--- src/rtl/core_dispatch_pkg.sv ---
// Shared types for the core launch/completion dispatcher.
package core_dispatch_pkg;

    typedef enum logic [1:0] {
        ST_IDLE   = 2'd0,
        ST_LAUNCH = 2'd1,
        ST_RUN    = 2'd2,
        ST_DONE   = 2'd3
    } state_t;

    localparam int ACK_TIMEOUT_DEFAULT = 16;

    // The timeout counter only needs to hold 0..ack_timeout-1.
    function automatic int tmo_width(input int ack_timeout);
        return (ack_timeout < 2) ? 1 : $clog2(ack_timeout);
    endfunction

endpackage

--- src/rtl/core_slot_tracker.sv ---
// Per-core launch bookkeeping: start request, acknowledge, finish and timeout error.
module core_slot_tracker (
    input  logic i_clk,
    input  logic i_rst,
    input  logic i_clear,
    input  logic i_act,
    input  logic i_busy,
    input  logic i_launch_en,
    input  logic i_timeout_hit,
    output logic o_start,
    output logic o_ack,
    output logic o_fin,
    output logic o_err
);

    logic r_start;
    logic r_ack;
    logic r_fin;
    logic r_err;

    // Start is armed on the accepting go edge so it is high from the first
    // LAUNCH cycle; it drops on acknowledge or on the timeout edge. An ack
    // on the timeout edge wins over the error.
    always_ff @(posedge i_clk) begin
        if (i_rst) begin
            r_start <= 1'b0;
            r_ack   <= 1'b0;
            r_fin   <= 1'b0;
            r_err   <= 1'b0;
        end else if (i_clear) begin
            r_start <= i_act;
            r_ack   <= 1'b0;
            r_fin   <= 1'b0;
            r_err   <= 1'b0;
        end else begin
            if (i_launch_en && r_start && i_busy) begin
                r_ack   <= 1'b1;
                r_start <= 1'b0;
            end else if (i_launch_en && r_start && i_timeout_hit) begin
                r_err   <= 1'b1;
                r_start <= 1'b0;
            end
            if (r_ack && !i_busy) begin
                r_fin <= 1'b1;
            end
        end
    end

    assign o_start = r_start;
    assign o_ack   = r_ack;
    assign o_fin   = r_fin;
    assign o_err   = r_err;

endmodule

--- src/rtl/core_dispatcher.sv ---
// Launch and completion controller for the matrix-multiplier core array.
//
// state  | meaning
// IDLE   | waiting for i_go; error flags and cycle count hold
// LAUNCH | start driven to un-acked cores; timeout counter running
// RUN    | waiting for every acked core to drop busy
// DONE   | one-cycle o_done pulse, then back to IDLE
module core_dispatcher
    import core_dispatch_pkg::*;
#(
    parameter int NUM_CORES   = 4,
    parameter int CNT_W       = 32,
    parameter int ACK_TIMEOUT = ACK_TIMEOUT_DEFAULT
) (
    input  logic                 i_clk,
    input  logic                 i_rst,
    input  logic                 i_go,
    input  logic [NUM_CORES-1:0] i_core_mask,
    input  logic [NUM_CORES-1:0] i_core_busy,
    output logic [NUM_CORES-1:0] o_core_start,
    output logic                 o_busy,
    output logic                 o_done,
    output logic                 o_error,
    output logic [NUM_CORES-1:0] o_err_mask,
    output logic [CNT_W-1:0]     o_cycles
);

    localparam int               TMO_W    = tmo_width(ACK_TIMEOUT);
    localparam logic [TMO_W-1:0] TMO_LAST = TMO_W'(ACK_TIMEOUT - 1);

    state_t               r_state;
    logic [NUM_CORES-1:0] r_act;
    logic [TMO_W-1:0]     r_tmo;
    logic [CNT_W-1:0]     r_cycles;
    logic                 r_busy;
    logic                 r_done;

    logic                 w_clear;
    logic                 w_launch;
    logic                 w_tmo_hit;
    logic [NUM_CORES-1:0] w_act_in;
    logic [NUM_CORES-1:0] w_start;
    logic [NUM_CORES-1:0] w_ack;
    logic [NUM_CORES-1:0] w_fin;
    logic [NUM_CORES-1:0] w_err;
    logic [NUM_CORES-1:0] w_ack_next;
    logic                 w_all_acked;
    logic                 w_any_ack;
    logic                 w_pending;
    logic [CNT_W-1:0]     w_cycles_inc;

    assign w_clear   = (r_state == ST_IDLE) && i_go;
    assign w_launch  = (r_state == ST_LAUNCH);
    assign w_tmo_hit = w_launch && (r_tmo == TMO_LAST);
    // While idle the slots see the incoming mask so start can be armed on the go edge.
    assign w_act_in  = (r_state == ST_IDLE) ? i_core_mask : r_act;

    for (genvar k = 0; k < NUM_CORES; k++) begin : g_slot
        core_slot_tracker u_slot (
            .i_clk         (i_clk),
            .i_rst         (i_rst),
            .i_clear       (w_clear),
            .i_act         (w_act_in[k]),
            .i_busy        (i_core_busy[k]),
            .i_launch_en   (w_launch),
            .i_timeout_hit (w_tmo_hit),
            .o_start       (w_start[k]),
            .o_ack         (w_ack[k]),
            .o_fin         (w_fin[k]),
            .o_err         (w_err[k])
        );
    end

    // Acks landing on this edge count toward leaving LAUNCH.
    assign w_ack_next   = w_ack | (w_start & i_core_busy);
    assign w_all_acked  = ((r_act & ~w_ack_next) == '0);
    assign w_any_ack    = |w_ack_next;
    assign w_pending    = |(w_ack & ~w_fin);
    assign w_cycles_inc = (&r_cycles) ? r_cycles : r_cycles + 1'b1;

    // Sequencer with registered busy/done and run-cycle counter.
    always_ff @(posedge i_clk) begin
        if (i_rst) begin
            r_state  <= ST_IDLE;
            r_act    <= '0;
            r_tmo    <= '0;
            r_cycles <= '0;
            r_busy   <= 1'b0;
            r_done   <= 1'b0;
        end else begin
            r_done <= 1'b0;
            case (r_state)
                ST_IDLE: begin
                    if (i_go) begin
                        r_cycles <= '0;
                        r_tmo    <= '0;
                        if (|i_core_mask) begin
                            r_act   <= i_core_mask;
                            r_busy  <= 1'b1;
                            r_state <= ST_LAUNCH;
                        end else begin
                            r_done  <= 1'b1;
                            r_state <= ST_DONE;
                        end
                    end
                end
                ST_LAUNCH: begin
                    r_tmo    <= r_tmo + 1'b1;
                    r_cycles <= w_cycles_inc;
                    if (w_tmo_hit) begin
                        if (w_any_ack) begin
                            r_state <= ST_RUN;
                        end else begin
                            r_busy  <= 1'b0;
                            r_done  <= 1'b1;
                            r_state <= ST_DONE;
                        end
                    end else if (w_all_acked) begin
                        r_state <= ST_RUN;
                    end
                end
                ST_RUN: begin
                    r_cycles <= w_cycles_inc;
                    if (!w_pending) begin
                        r_busy  <= 1'b0;
                        r_done  <= 1'b1;
                        r_state <= ST_DONE;
                    end
                end
                default: begin
                    r_state <= ST_IDLE;
                end
            endcase
        end
    end

    assign o_core_start = w_start;
    assign o_busy       = r_busy;
    assign o_done       = r_done;
    assign o_err_mask   = w_err;
    assign o_error      = |w_err;
    assign o_cycles     = r_cycles;

endmodule

--- config.mk ---
export PLATFORM = asap7
export DESIGN_NAME = core_dispatcher
export DESIGN_NICKNAME = d
export VERILOG_FILES = /design/src/rtl/core_dispatch_pkg.sv /design/src/rtl/core_slot_tracker.sv /design/src/rtl/core_dispatcher.sv
export SDC_FILE = /design/constraint.sdc
export NUM_CORES = 1
export LEC_CHECK = 0
export ABC_CLOCK_PERIOD_IN_PS = 780
export BUFFER_PORTS_ARGS = -buffer_cell BUFx2_ASAP7_75t_R
export CORE_AREA = 1.2 1.2 13.4 13.6
export CORNER = TC
export DETAILED_ROUTE_END_ITERATION = 7
export DIE_AREA = 0 0 14.6 14.8
export PLACE_DENSITY = 0.61
export SLEW_MARGIN = 10
export SYNTH_ARGS = -nofsm -noshare
export SYNTH_HDL_FRONTEND = slang
export SYNTH_HIERARCHICAL = 1
export SYNTH_MINIMUM_KEEP_SIZE = 0
export SYNTH_SLANG_ARGS = --single-unit
export TNS_END_PERCENT = 5
--- constraint.sdc ---
# times in ps, capacitances in fF
create_clock -name i_clk -period 780 [get_ports i_clk]
set_input_delay 39 -clock i_clk [delete_from_list [all_inputs] [get_ports i_clk]]
set_output_delay 39 -clock i_clk [all_outputs]
set_load 1 [all_outputs]
# Word-level counts from Yosys, hierarchy flattened
# Index checks and enable logic that the tools add are counted.
[op_classes] add_sub_neg=2 eq_ne=10 mux=37 bitwise=10 n_reduce_logical=47
[op_table] operator="$mux W32" count=2
[op_table] operator="$pmux W32 S2" count=1
[op_table] operator="$add A32 B1 Y32 const B" count=1
[op_table] operator="$reduce_and A32 Y1" count=1
[op_table] operator="$mux W1" count=23
[op_table] operator="$logic_and A1 B1 Y1" count=18
[op_table] operator="$reduce_or A4 Y1" count=4
[op_table] operator="$reduce_bool A3 Y1" count=5
[op_table] operator="$and A4 B4 Y4" count=3
[op_table] operator="$mux W2" count=5
[op_table] operator="$ne A2 B2 Y1 const B" count=5
[op_table] operator="$reduce_and A2 Y1" count=5
[op_table] operator="$reduce_and A3 Y1" count=3
[op_table] operator="$mux W4" count=2
[op_table] operator="$not A4 Y4" count=2
[op_table] operator="$pmux W4 S2" count=1
[op_table] operator="$pmux W1 S3" count=2
[op_table] operator="$pmux W2 S3" count=1
[op_table] operator="$reduce_and A6 Y1" count=1
[op_table] operator="$add A4 B1 Y4 const B" count=1
[op_table] operator="$eq A4 B4 Y1 const B" count=1
[op_table] operator="$logic_not A1 Y1" count=4
[op_table] operator="$logic_not A4 Y1" count=1
[op_table] operator="$not A1 Y1" count=4
[op_table] operator="8 further kinds" count=10
[word_totals] regBits=60 in_bits=11 output_inout_bits=43 wordCells=128

# Logic depth before layout (Yosys ltp)
# Gate-level depths: netlist of run 1.
[logic_depth] ltp_word=8 ltp_mapped=8 ltp_nobuf=7

# Hierarchy
# The synthesis of run 1 kept the hierarchy.
[modules_own_cells] module="core_dispatcher" n_inst=1 cells_per_inst=356 area_per_inst_um2=42.005 seq_area_each_um2=12.830
[modules_own_cells] module="core_slot_tracker" n_inst=4 cells_per_inst=23 area_per_inst_um2=2.610 seq_area_each_um2=1.166

# Least setup slack after synthesis of run 1
# OpenSTA, ideal clock, no wires.
[synth_timing] path_kind="reg2reg" start="register r_cycles[0] (netlist: o_cycles[0])" end="register r_cycles[28] (netlist: o_cycles[28])" setup_ps=21.6 t_arrival_ps=291.2 required_time_ps=758.4 path_slack_ps=467.1 path_stages_with_launch=7 n_path_buf=1 period_less_slack_ps=312.9 cell_sequence="DFFHQNx1 > OR4x1 > BUFx2 > OR5x1 > OR4x1 > AO211x2 > AOI21x1"
[synth_between] elab_chain_cells=3 elab_cells_between_ends=6 cone_classes="add/sub: 1; eq/ne: 1; mux: 2; reduce/logical: 2"
[synth_lines] item="from (decl)" line="core_dispatcher.sv:34" source="logic [CNT_W-1:0] r_cycles;"
[synth_lines] item="from (signal assigned)" line="core_dispatcher.sv:109" source="r_cycles <= w_cycles_inc;"
[synth_lines] item="from (signal assigned)" line="core_dispatcher.sv:123" source="r_cycles <= w_cycles_inc;"
[synth_lines] item="$add A32 B1 Y32 / $reduce_and A32 Y1 (equally long branches)" line="core_dispatcher.sv:79" source="assign w_cycles_inc = (&r_cycles) ? r_cycles : r_cycles + 1'b1;"
[synth_lines] item="$mux W32 / $ne A2 B2 Y1 (equally long branches)"
[synth_lines] item="$pmux W32 S2 / $reduce_and A3 Y1 (equally long branches)"
# Parallel ways exist; a longest one is shown, timed or not. The select of a mux whose other input is x is not followed.
# A chain may end at the register's enable or synchronous reset.

# Worst setup path in the final report of run 1
[layout_timing] start="register r_state[0]" end="register r_cycles[13] (netlist: o_cycles[13])"
[layout_between] elab_chain_cells=4 elab_cells_between_ends=9 cone_classes="eq/ne: 4; mux: 1; reduce/logical: 4"
[layout_lines] item="from (decl)" line="core_dispatcher.sv:31" source="state_t r_state;"
[layout_lines] item="from (signal assigned)" line="core_dispatcher.sv:84" source="r_state <= ST_IDLE;"
[layout_lines] item="from (signal assigned)" line="core_dispatcher.sv:100" source="r_state <= ST_LAUNCH;"
[layout_lines] item="from (signal assigned)" line="core_dispatcher.sv:103" source="r_state <= ST_DONE;"
[layout_lines] item="$eq A2 B2 Y1 / $eq A2 B1 Y1 (equally long branches)" line="core_dispatcher.sv:92" source="case (r_state)"
[layout_lines] item="$reduce_or A2 Y1 (no source line)"
[layout_lines] item="$ne A2 B2 Y1 (no source line) / $reduce_bool A2 Y1 (equally long branches)"
[layout_lines] item="$reduce_and A3 Y1 (no source line)"
# Parallel ways exist; a longest one is shown, timed or not.

==> reports/results.ini, run 1 <==
[clocking]
cts_setup_buffers=0
htree_levels=3
clock_sinks=60
cts_tree=built
cts_resized=0
cts-root-buf=BUFx4
clk_latency_ps=62
path_clk_slew_ps=20
cts_made_buffers=9
hold_buffers=0
cts_buffer_depth=2

[grt]
grt_pass1_wl_mm=1.82
gr-usage-all-layers_pct=6.49
grt_pass1_vias=3794
grt_max_degree=32
grt_overflow=0

[detailed_routing]
drt_first_pass_iters=4
drtIter0Drc=67
ant_nets=0
avgViaCountPerCell=6.95
vias=4098
drc=0
wire_per_inst_um=1.94
wirelength_mm=1.14

[cells_and_area]
drive_above_1_share_pct=29.8
area_growth_pct=12.8
final_util_pct=40.1
diodes=0
nets=506

[synthesis]
synthSimpleGateAreaFrac_pct=30.4
ys.warnings.count=36
synth_comb_area_leader=simple AND/OR/NAND/NOR gates
ys_ff_latch=60
syn_nets=459
synth.most_common_cell=INVx1
syn_inst=448
synth_common_cells=92 x INVx1, 60 x DFFHQNx1, 33 x OR3x1, 28 x AO21x1, 25 x AOI21x1
avgSynthCellArea_um2=0.117
synth_cell_type_count=36
ys.flop_type=DFFHQNx1
synth-xor-area-share_pct=0.306
ys_top_cells_by_area=DFFHQNx1 33%, INVx1 7.7%, AOI21x1 5.6%
synth_top_area_share_pct=33.4
synth_area_um2=52.4
synth_seq_area_share_pct=33.4
yosysTopAreaCell=DFFHQNx1
synthArstFlopShare_pct=0
synth_fa_ha_area_share_pct=0
synth_compound_area_share_pct=25.4

[min_path]
hp-start=i_core_busy[1]
hp-class=in2reg
holdPathStages=3
whs_endpoint=g_slot[1].u_slot/o_err

[sta]
slew_viol_final=0
finalSetupViolations=0
min_period_ps=515
skew_ps=3.90
rsz0062_at_grt=no
final.period_utilization_pct=66.0
worst_pin_slew_ps=214
setup_tns_ps=0
hold_viol_final=0
fin_ws_ps=265
slew_headroom_pct=33.2
max_freq_mhz=1940

[worst_setup_path]
crit_path_max_fanout=27
reg2reg_slack_ps=265
crit_required_ps=836
worstReg2RegStart=r_state[0]
critPathLaunchType=register
rr_worst_depth=6
crit_path_end_kind=register
timing.rr.end=o_cycles[13]
arrival_ps=572
path_class=reg2reg

[floorplanning]
die_area_um2=216
rows=45
initial_core_util_pct=35.5
die_w_um=14.6
num_io_pins=54
core_area_um2=148
die_h_um=14.8

[placed_design]
place_congestion=0.509
place_ws_ps=270
port_buffers=53
dpl.hpwl_um=832

[power]
p_leak_nw=52.3
power.share.clock_pct=23.7
p_int_mw=0.186
peakVddDrop_mv=1.18
p_sw_mw=0.114
p_per_area_nw_per_um2=5070
switching_share_pct=38.0
p_comb_share_pct=38.4
p_seq_share_pct=37.9

[job]
drv_cap=0

[outcome]
status=finished clean

[worst max-delay path: stages (launching register included)]
cell and delay [ps]:
DFFHQNx1 95, NAND2x1 63, OR2x2 46, INVx1 97, NOR2x1 109, OA211x2 73, AO21x1 23
[registers in the layout, summed over array words and instances (netlist names)]
register and cells:
o_cycles 32, g_slot.u_slot/o_ack 4, g_slot.u_slot/o_err 4, g_slot.u_slot/o_fin 4, g_slot.u_slot/o_start 4, r_act 4, r_tmo 4, r_state 2
o_busy 1, o_done 1
[per-stage QoR]
stage | cell area [µm²] | hold WS (ps) | cells | total power, mW
floorplan | 52.4 | 33.7 | 448 | 0.221
global placement | 57.4 | 53.6 | 574 | 0.232
detailed placement | 57.4 | 53.8 | 574 | 0.233
CTS | 59.2 | 7.70 | 590 | 0.302
global route | 59.2 | 7.05 | 590 | 0.311
finish | 59.2 | 9.89 | 590 | 0.300
[logic make-up after synthesis]
family	after synthesis
xor+xnor	1
flops	60
simple gates	164
buf+inv	109
compound gates	114
[area by class of cell]
type	instances	area [µm²]
tap	90	2.62
inverter	92	4.02
multi-input combinational	279	29.4
clock buffer	16	1.74
sequential	60	17.5
fill	744	88.5
timing repair buffer	53	3.86
[layout by cell type (no fill, tap or decap), types with 12 or more instances in the layout]
| cell | n |
|---|---|
| OR3x1 | 33 |
| OR2x2 | 21 |
| NOR2x1 | 15 |
| DFFHQNx1 | 60 |
| AO21x1 | 28 |
| OA21x2 | 23 |
| OR4x1 | 17 |
| AOI21x1 | 25 |
| NAND2x1 | 18 |
| OR5x1 | 12 |
| AND2x2 | 12 |
| INVx1 | 92 |
| BUFx2 | 57 |
[routing by layer]
layer	vias up	wire length, µm	GRT usage [%]
M5	0	20	1.30
M2	2198	468	14.6
M3	225	553	13.0
M1	1647	-	-
M7	-	0	0
M6	0	0	0
M4	28	101	2.44
[power groups by stage]
stage | registers, mW | clock network (mW) | logic (mW)
detailed placement | 0.117 | 0 | 0.115
floorplan | 0.113 | 0 | 0.108
global route | 0.114 | 0.0750 | 0.122
global placement | 0.117 | 0 | 0.115
CTS | 0.114 | 0.0723 | 0.115
finish | 0.114 | 0.0710 | 0.115
[worst max-delay path by stage]
stage	startpoint	to	slack, ps	cells after the start
finish	r_state[0]	o_cycles[13]	265	6
detailed placement	r_state[0]	o_cycles[22]	270	6
global route	r_state[0]	o_cycles[13]	246	6
CTS	r_state[0]	o_cycles[13]	266	6
floorplan	o_cycles[0]	o_cycles[28]	467	6
global placement	r_state[0]	o_cycles[13]	278	6
No activity file was read; power rests on OpenSTA's default activity.
==> inputs of run 2 (changes only) <==
- ABC_AREA: not set -> 1
- ABC_CLOCK_PERIOD_IN_PS: 780 -> 480
- CORE_AREA: 1.2 1.2 13.4 13.6 -> 1.2 1.2 14.7 14.9
- DIE_AREA: 0 0 14.6 14.8 -> 0 0 15.9 16.1
- clock period: 780 -> 480 ps (I/O delays scaled with it)
==> run 2 against run 1 <==
  * Via count rose by 8.9%
  * Sequential share of layout area fell by 5.0 points
  * Utilization fell by 0.80 points
  * Highest routed layer unchanged
==> reports/results.ini, run 2 <==
[placed_design]
dpl.hpwl_mm=1.04  ; was 832 µm
placedInstanceArea_um2=69.3  ; was 57.4 µm²
port_buffers=53  ; unchanged
place_congestion=0.559  ; was 0.509

[worst_setup_path]
startpoint=r_state[0]  ; unchanged
arrival_ps=443  ; was 572 ps
cpMostUsedCell=NOR3x1
crit_required_ps=534  ; was 836 ps
reg2reg_slack_ps=91  ; was 265 ps
slowest_stage=DFFHQNx1  ; was NOR2x1
path_class=reg2reg  ; unchanged
critPathLaunchType=register  ; unchanged
slowest_delay_ps=83  ; was 109 ps
crit_path_end_kind=register  ; unchanged
crit_path_max_fanout=16  ; was 27
rr_worst_depth=9  ; was 6
timing.rr.end=o_cycles[19]  ; was o_cycles[13]
worstReg2RegStart=r_state[0]  ; unchanged
crit_chain=INVx3 -> NAND2x2 -> INVx2 -> NOR2x2 -> INVx1 -> OAI21x1 -> BUFx3 -> NOR3x1 -> NOR3x1  ; was NAND2x1 -> OR2x2 -> INVx1 -> NOR2x1 -> OA211x2 -> AO21x1

[cells_and_area]
diodes=0  ; unchanged
layout_common_cells=97 x INVx1, 81 x NOR2x1, 81 x NAND2x1  ; was 92 x INVx1, 60 x DFFHQNx1, 57 x BUFx2
mostFrequentLayoutCell=INVx1  ; unchanged
area_growth_pct=11.4  ; was 12.8%
largest_reg_flops=32  ; unchanged
drive_above_1_share_pct=22.5  ; was 29.8%
fin_area_um2=71.3  ; was 59.2 µm²
nets=629  ; was 506

[min_path]
whs_endpoint=r_act[0]  ; was g_slot[1].u_slot/o_err
hp-class=in2reg  ; unchanged
holdPathStages=3  ; unchanged
hp-start=i_core_mask[0]  ; was i_core_busy[1]

[sta]
holdWs_ps=4.66  ; was 9.89 ps
slew_headroom_pct=54.6  ; was 33.2%
max_freq_mhz=2570  ; was 1940 MHz
rsz0062_at_grt=no  ; unchanged
finalSetupViolations=0  ; unchanged
hold_viol_final=0  ; unchanged
slew_viol_final=0  ; unchanged
final.period_utilization_pct=81.0  ; was 66.0%
min_period_ps=389  ; was 515 ps
skew_ps=5.03  ; was 3.90 ps
setup_tns_ps=0  ; unchanged
worst_pin_slew_ps=145  ; was 214 ps

[outcome]
status=finished clean  ; unchanged

[synthesis]
avgSynthCellArea_um2=0.113  ; was 0.117 µm²
synthArstFlopShare_pct=0  ; unchanged
synth_seq_area_share_pct=27.4  ; was 33.4%
synth_top_area_share_pct=27.4  ; was 33.4%
synth_cell_type_count=30  ; was 36
syn_nets=577  ; was 459
ys.flop_type=DFFHQNx1  ; unchanged
synth.most_common_cell=INVx1  ; unchanged
synth_common_cells=97 x INVx1, 81 x NAND2x1, 81 x NOR2x1, 60 x DFFHQNx1, 45 x AOI21x1  ; was 92 x INVx1, 60 x DFFHQNx1, 33 x OR3x1, 28 x AO21x1, 25 x AOI21x1
yosysTopAreaCell=DFFHQNx1  ; unchanged
ys.warnings.count=36  ; unchanged
ys_top_cells_by_area=DFFHQNx1 27%, NAND2x1 11%, NOR2x1 11%  ; was DFFHQNx1 33%, INVx1 7.7%, AOI21x1 5.6%
synth_area_um2=64.0  ; was 52.4 µm²
syn_inst=566  ; was 448
ys_ff_latch=60  ; unchanged

[detailed_routing]
m3WireLength_um=623  ; was 553 µm
drc=0  ; unchanged
drt_first_pass_iters=4  ; unchanged
wire_per_inst_um=1.81  ; was 1.94 µm
m2_length_um=562  ; was 468 µm
wirelength_mm=1.31  ; was 1.14 mm
avgViaCountPerCell=6.18  ; was 6.95
ant_nets=0  ; unchanged
vias=4461  ; was 4098
drtIter0Drc=94  ; was 67
dr_wl_m4_um=82  ; was 101 µm

[floorplanning]
num_io_pins=54  ; unchanged
die_w_um=15.9  ; was 14.6 µm
die_area_um2=256  ; was 216 µm²
die_h_um=16.1  ; was 14.8 µm
rows=50  ; was 45
initial_core_util_pct=35.2  ; was 35.5%
core_area_um2=182  ; was 148 µm²

[clocking]
htree_levels=3  ; unchanged
clk_latency_ps=63  ; was 62 ps
path_clk_slew_ps=21  ; was 20 ps
cts-root-buf=BUFx4  ; unchanged
cts_made_buffers=9  ; unchanged
cts_buffer_depth=2  ; unchanged
clock_sinks=60  ; unchanged
cts_tree=built  ; unchanged

[job]
drv_cap=0  ; unchanged

[grt]
gr-usage-all-layers_pct=6.46  ; was 6.49%
grt_pass1_wl_mm=2.13  ; was 1.82 mm
grt_overflow=0  ; unchanged
grt_max_degree=22  ; was 32
grt_pass1_vias=4375  ; was 3794

[power]
p_leak_nw=58.3  ; was 52.3 nW
peakVddDrop_mv=1.31  ; was 1.18 mV
p_per_area_nw_per_um2=5170  ; was 5070 nW/µm²
p_total_mw=0.369  ; was 0.300 mW

[run 2: how the worst max path moves through the flow]
stage	end	slack, ps	depth (start not counted)
detailed placement	o_cycles[22]	95	9
floorplan	o_cycles[27]	181	8
global route	o_cycles[28]	80	9
global placement	o_cycles[30]	104	9
CTS	o_cycles[27]	94	9
finish	o_cycles[19]	91	9
[run 2: what timing repair did]
item / CTS / global route
endpoints found under the hold margin: 10 / 0
setup buffers: 0 / 0
hold buffers: 5 / 0
gates resized for setup: 0 / 0
[run 2: final cells by class]
class | count | area (µm²)
fillers | 951 | 110
multi-input cells | 368 | 38.9
flip-flops and latches | 60 | 17.5
inverters | 116 | 5.60
repair buffers | 63 | 4.72
well taps | 100 | 2.92
clock buffers | 15 | 1.66
[run 2: layer usage]
metal	share of wire (%)	global-route usage [%]
M2	43	15.3
M4	6.3	1.53
M7	0	0
M6	0	0
M5	3.0	2.07
M3	48	12.5
[run 2: power by group]
group / internal (mW) / switching [mW] / total [mW]
clock network: 0.0594 / 0.0538 / 0.113
registers: 0.156 / 0.00746 / 0.163
logic: 0.0285 / 0.0636 / 0.0921
total: 0.244 / 0.125 / 0.369
[run 2: worst max-delay path: cells and delay by family (launching register included)]
family | cells | cell delay (ps)
buf+inv | 4 | 151
simple gates | 4 | 84
flops | 1 | 83
compound gates | 1 | 52
[run 2: cell families (layout without fill, tap and decap cells)]
logic type | count (synthesis) | in the layout | synth area share, %
AND/OR/NAND/NOR | 245 | 245 | 39.1
buffers and inverters | 138 | 194 | 11.9
AO/OA/AOI/OAI | 120 | 120 | 20.9
flip-flops | 60 | 60 | 27.4
XOR/XNOR | 3 | 3 | 0.752
[run 2: metrics by stage]
step / std cells / utilization [%] / setup WS, ps
2_1_floorplan: 566 / - / 181
3_3_place_gp: 702 / 38.2 / 104
3_5_place_dp: 702 / 38.2 / 94.9
4_1_cts: 722 / 39.3 / 94.5
5_1_grt: 722 / 39.3 / 79.7
6_report: 722 / 39.3 / 91.4
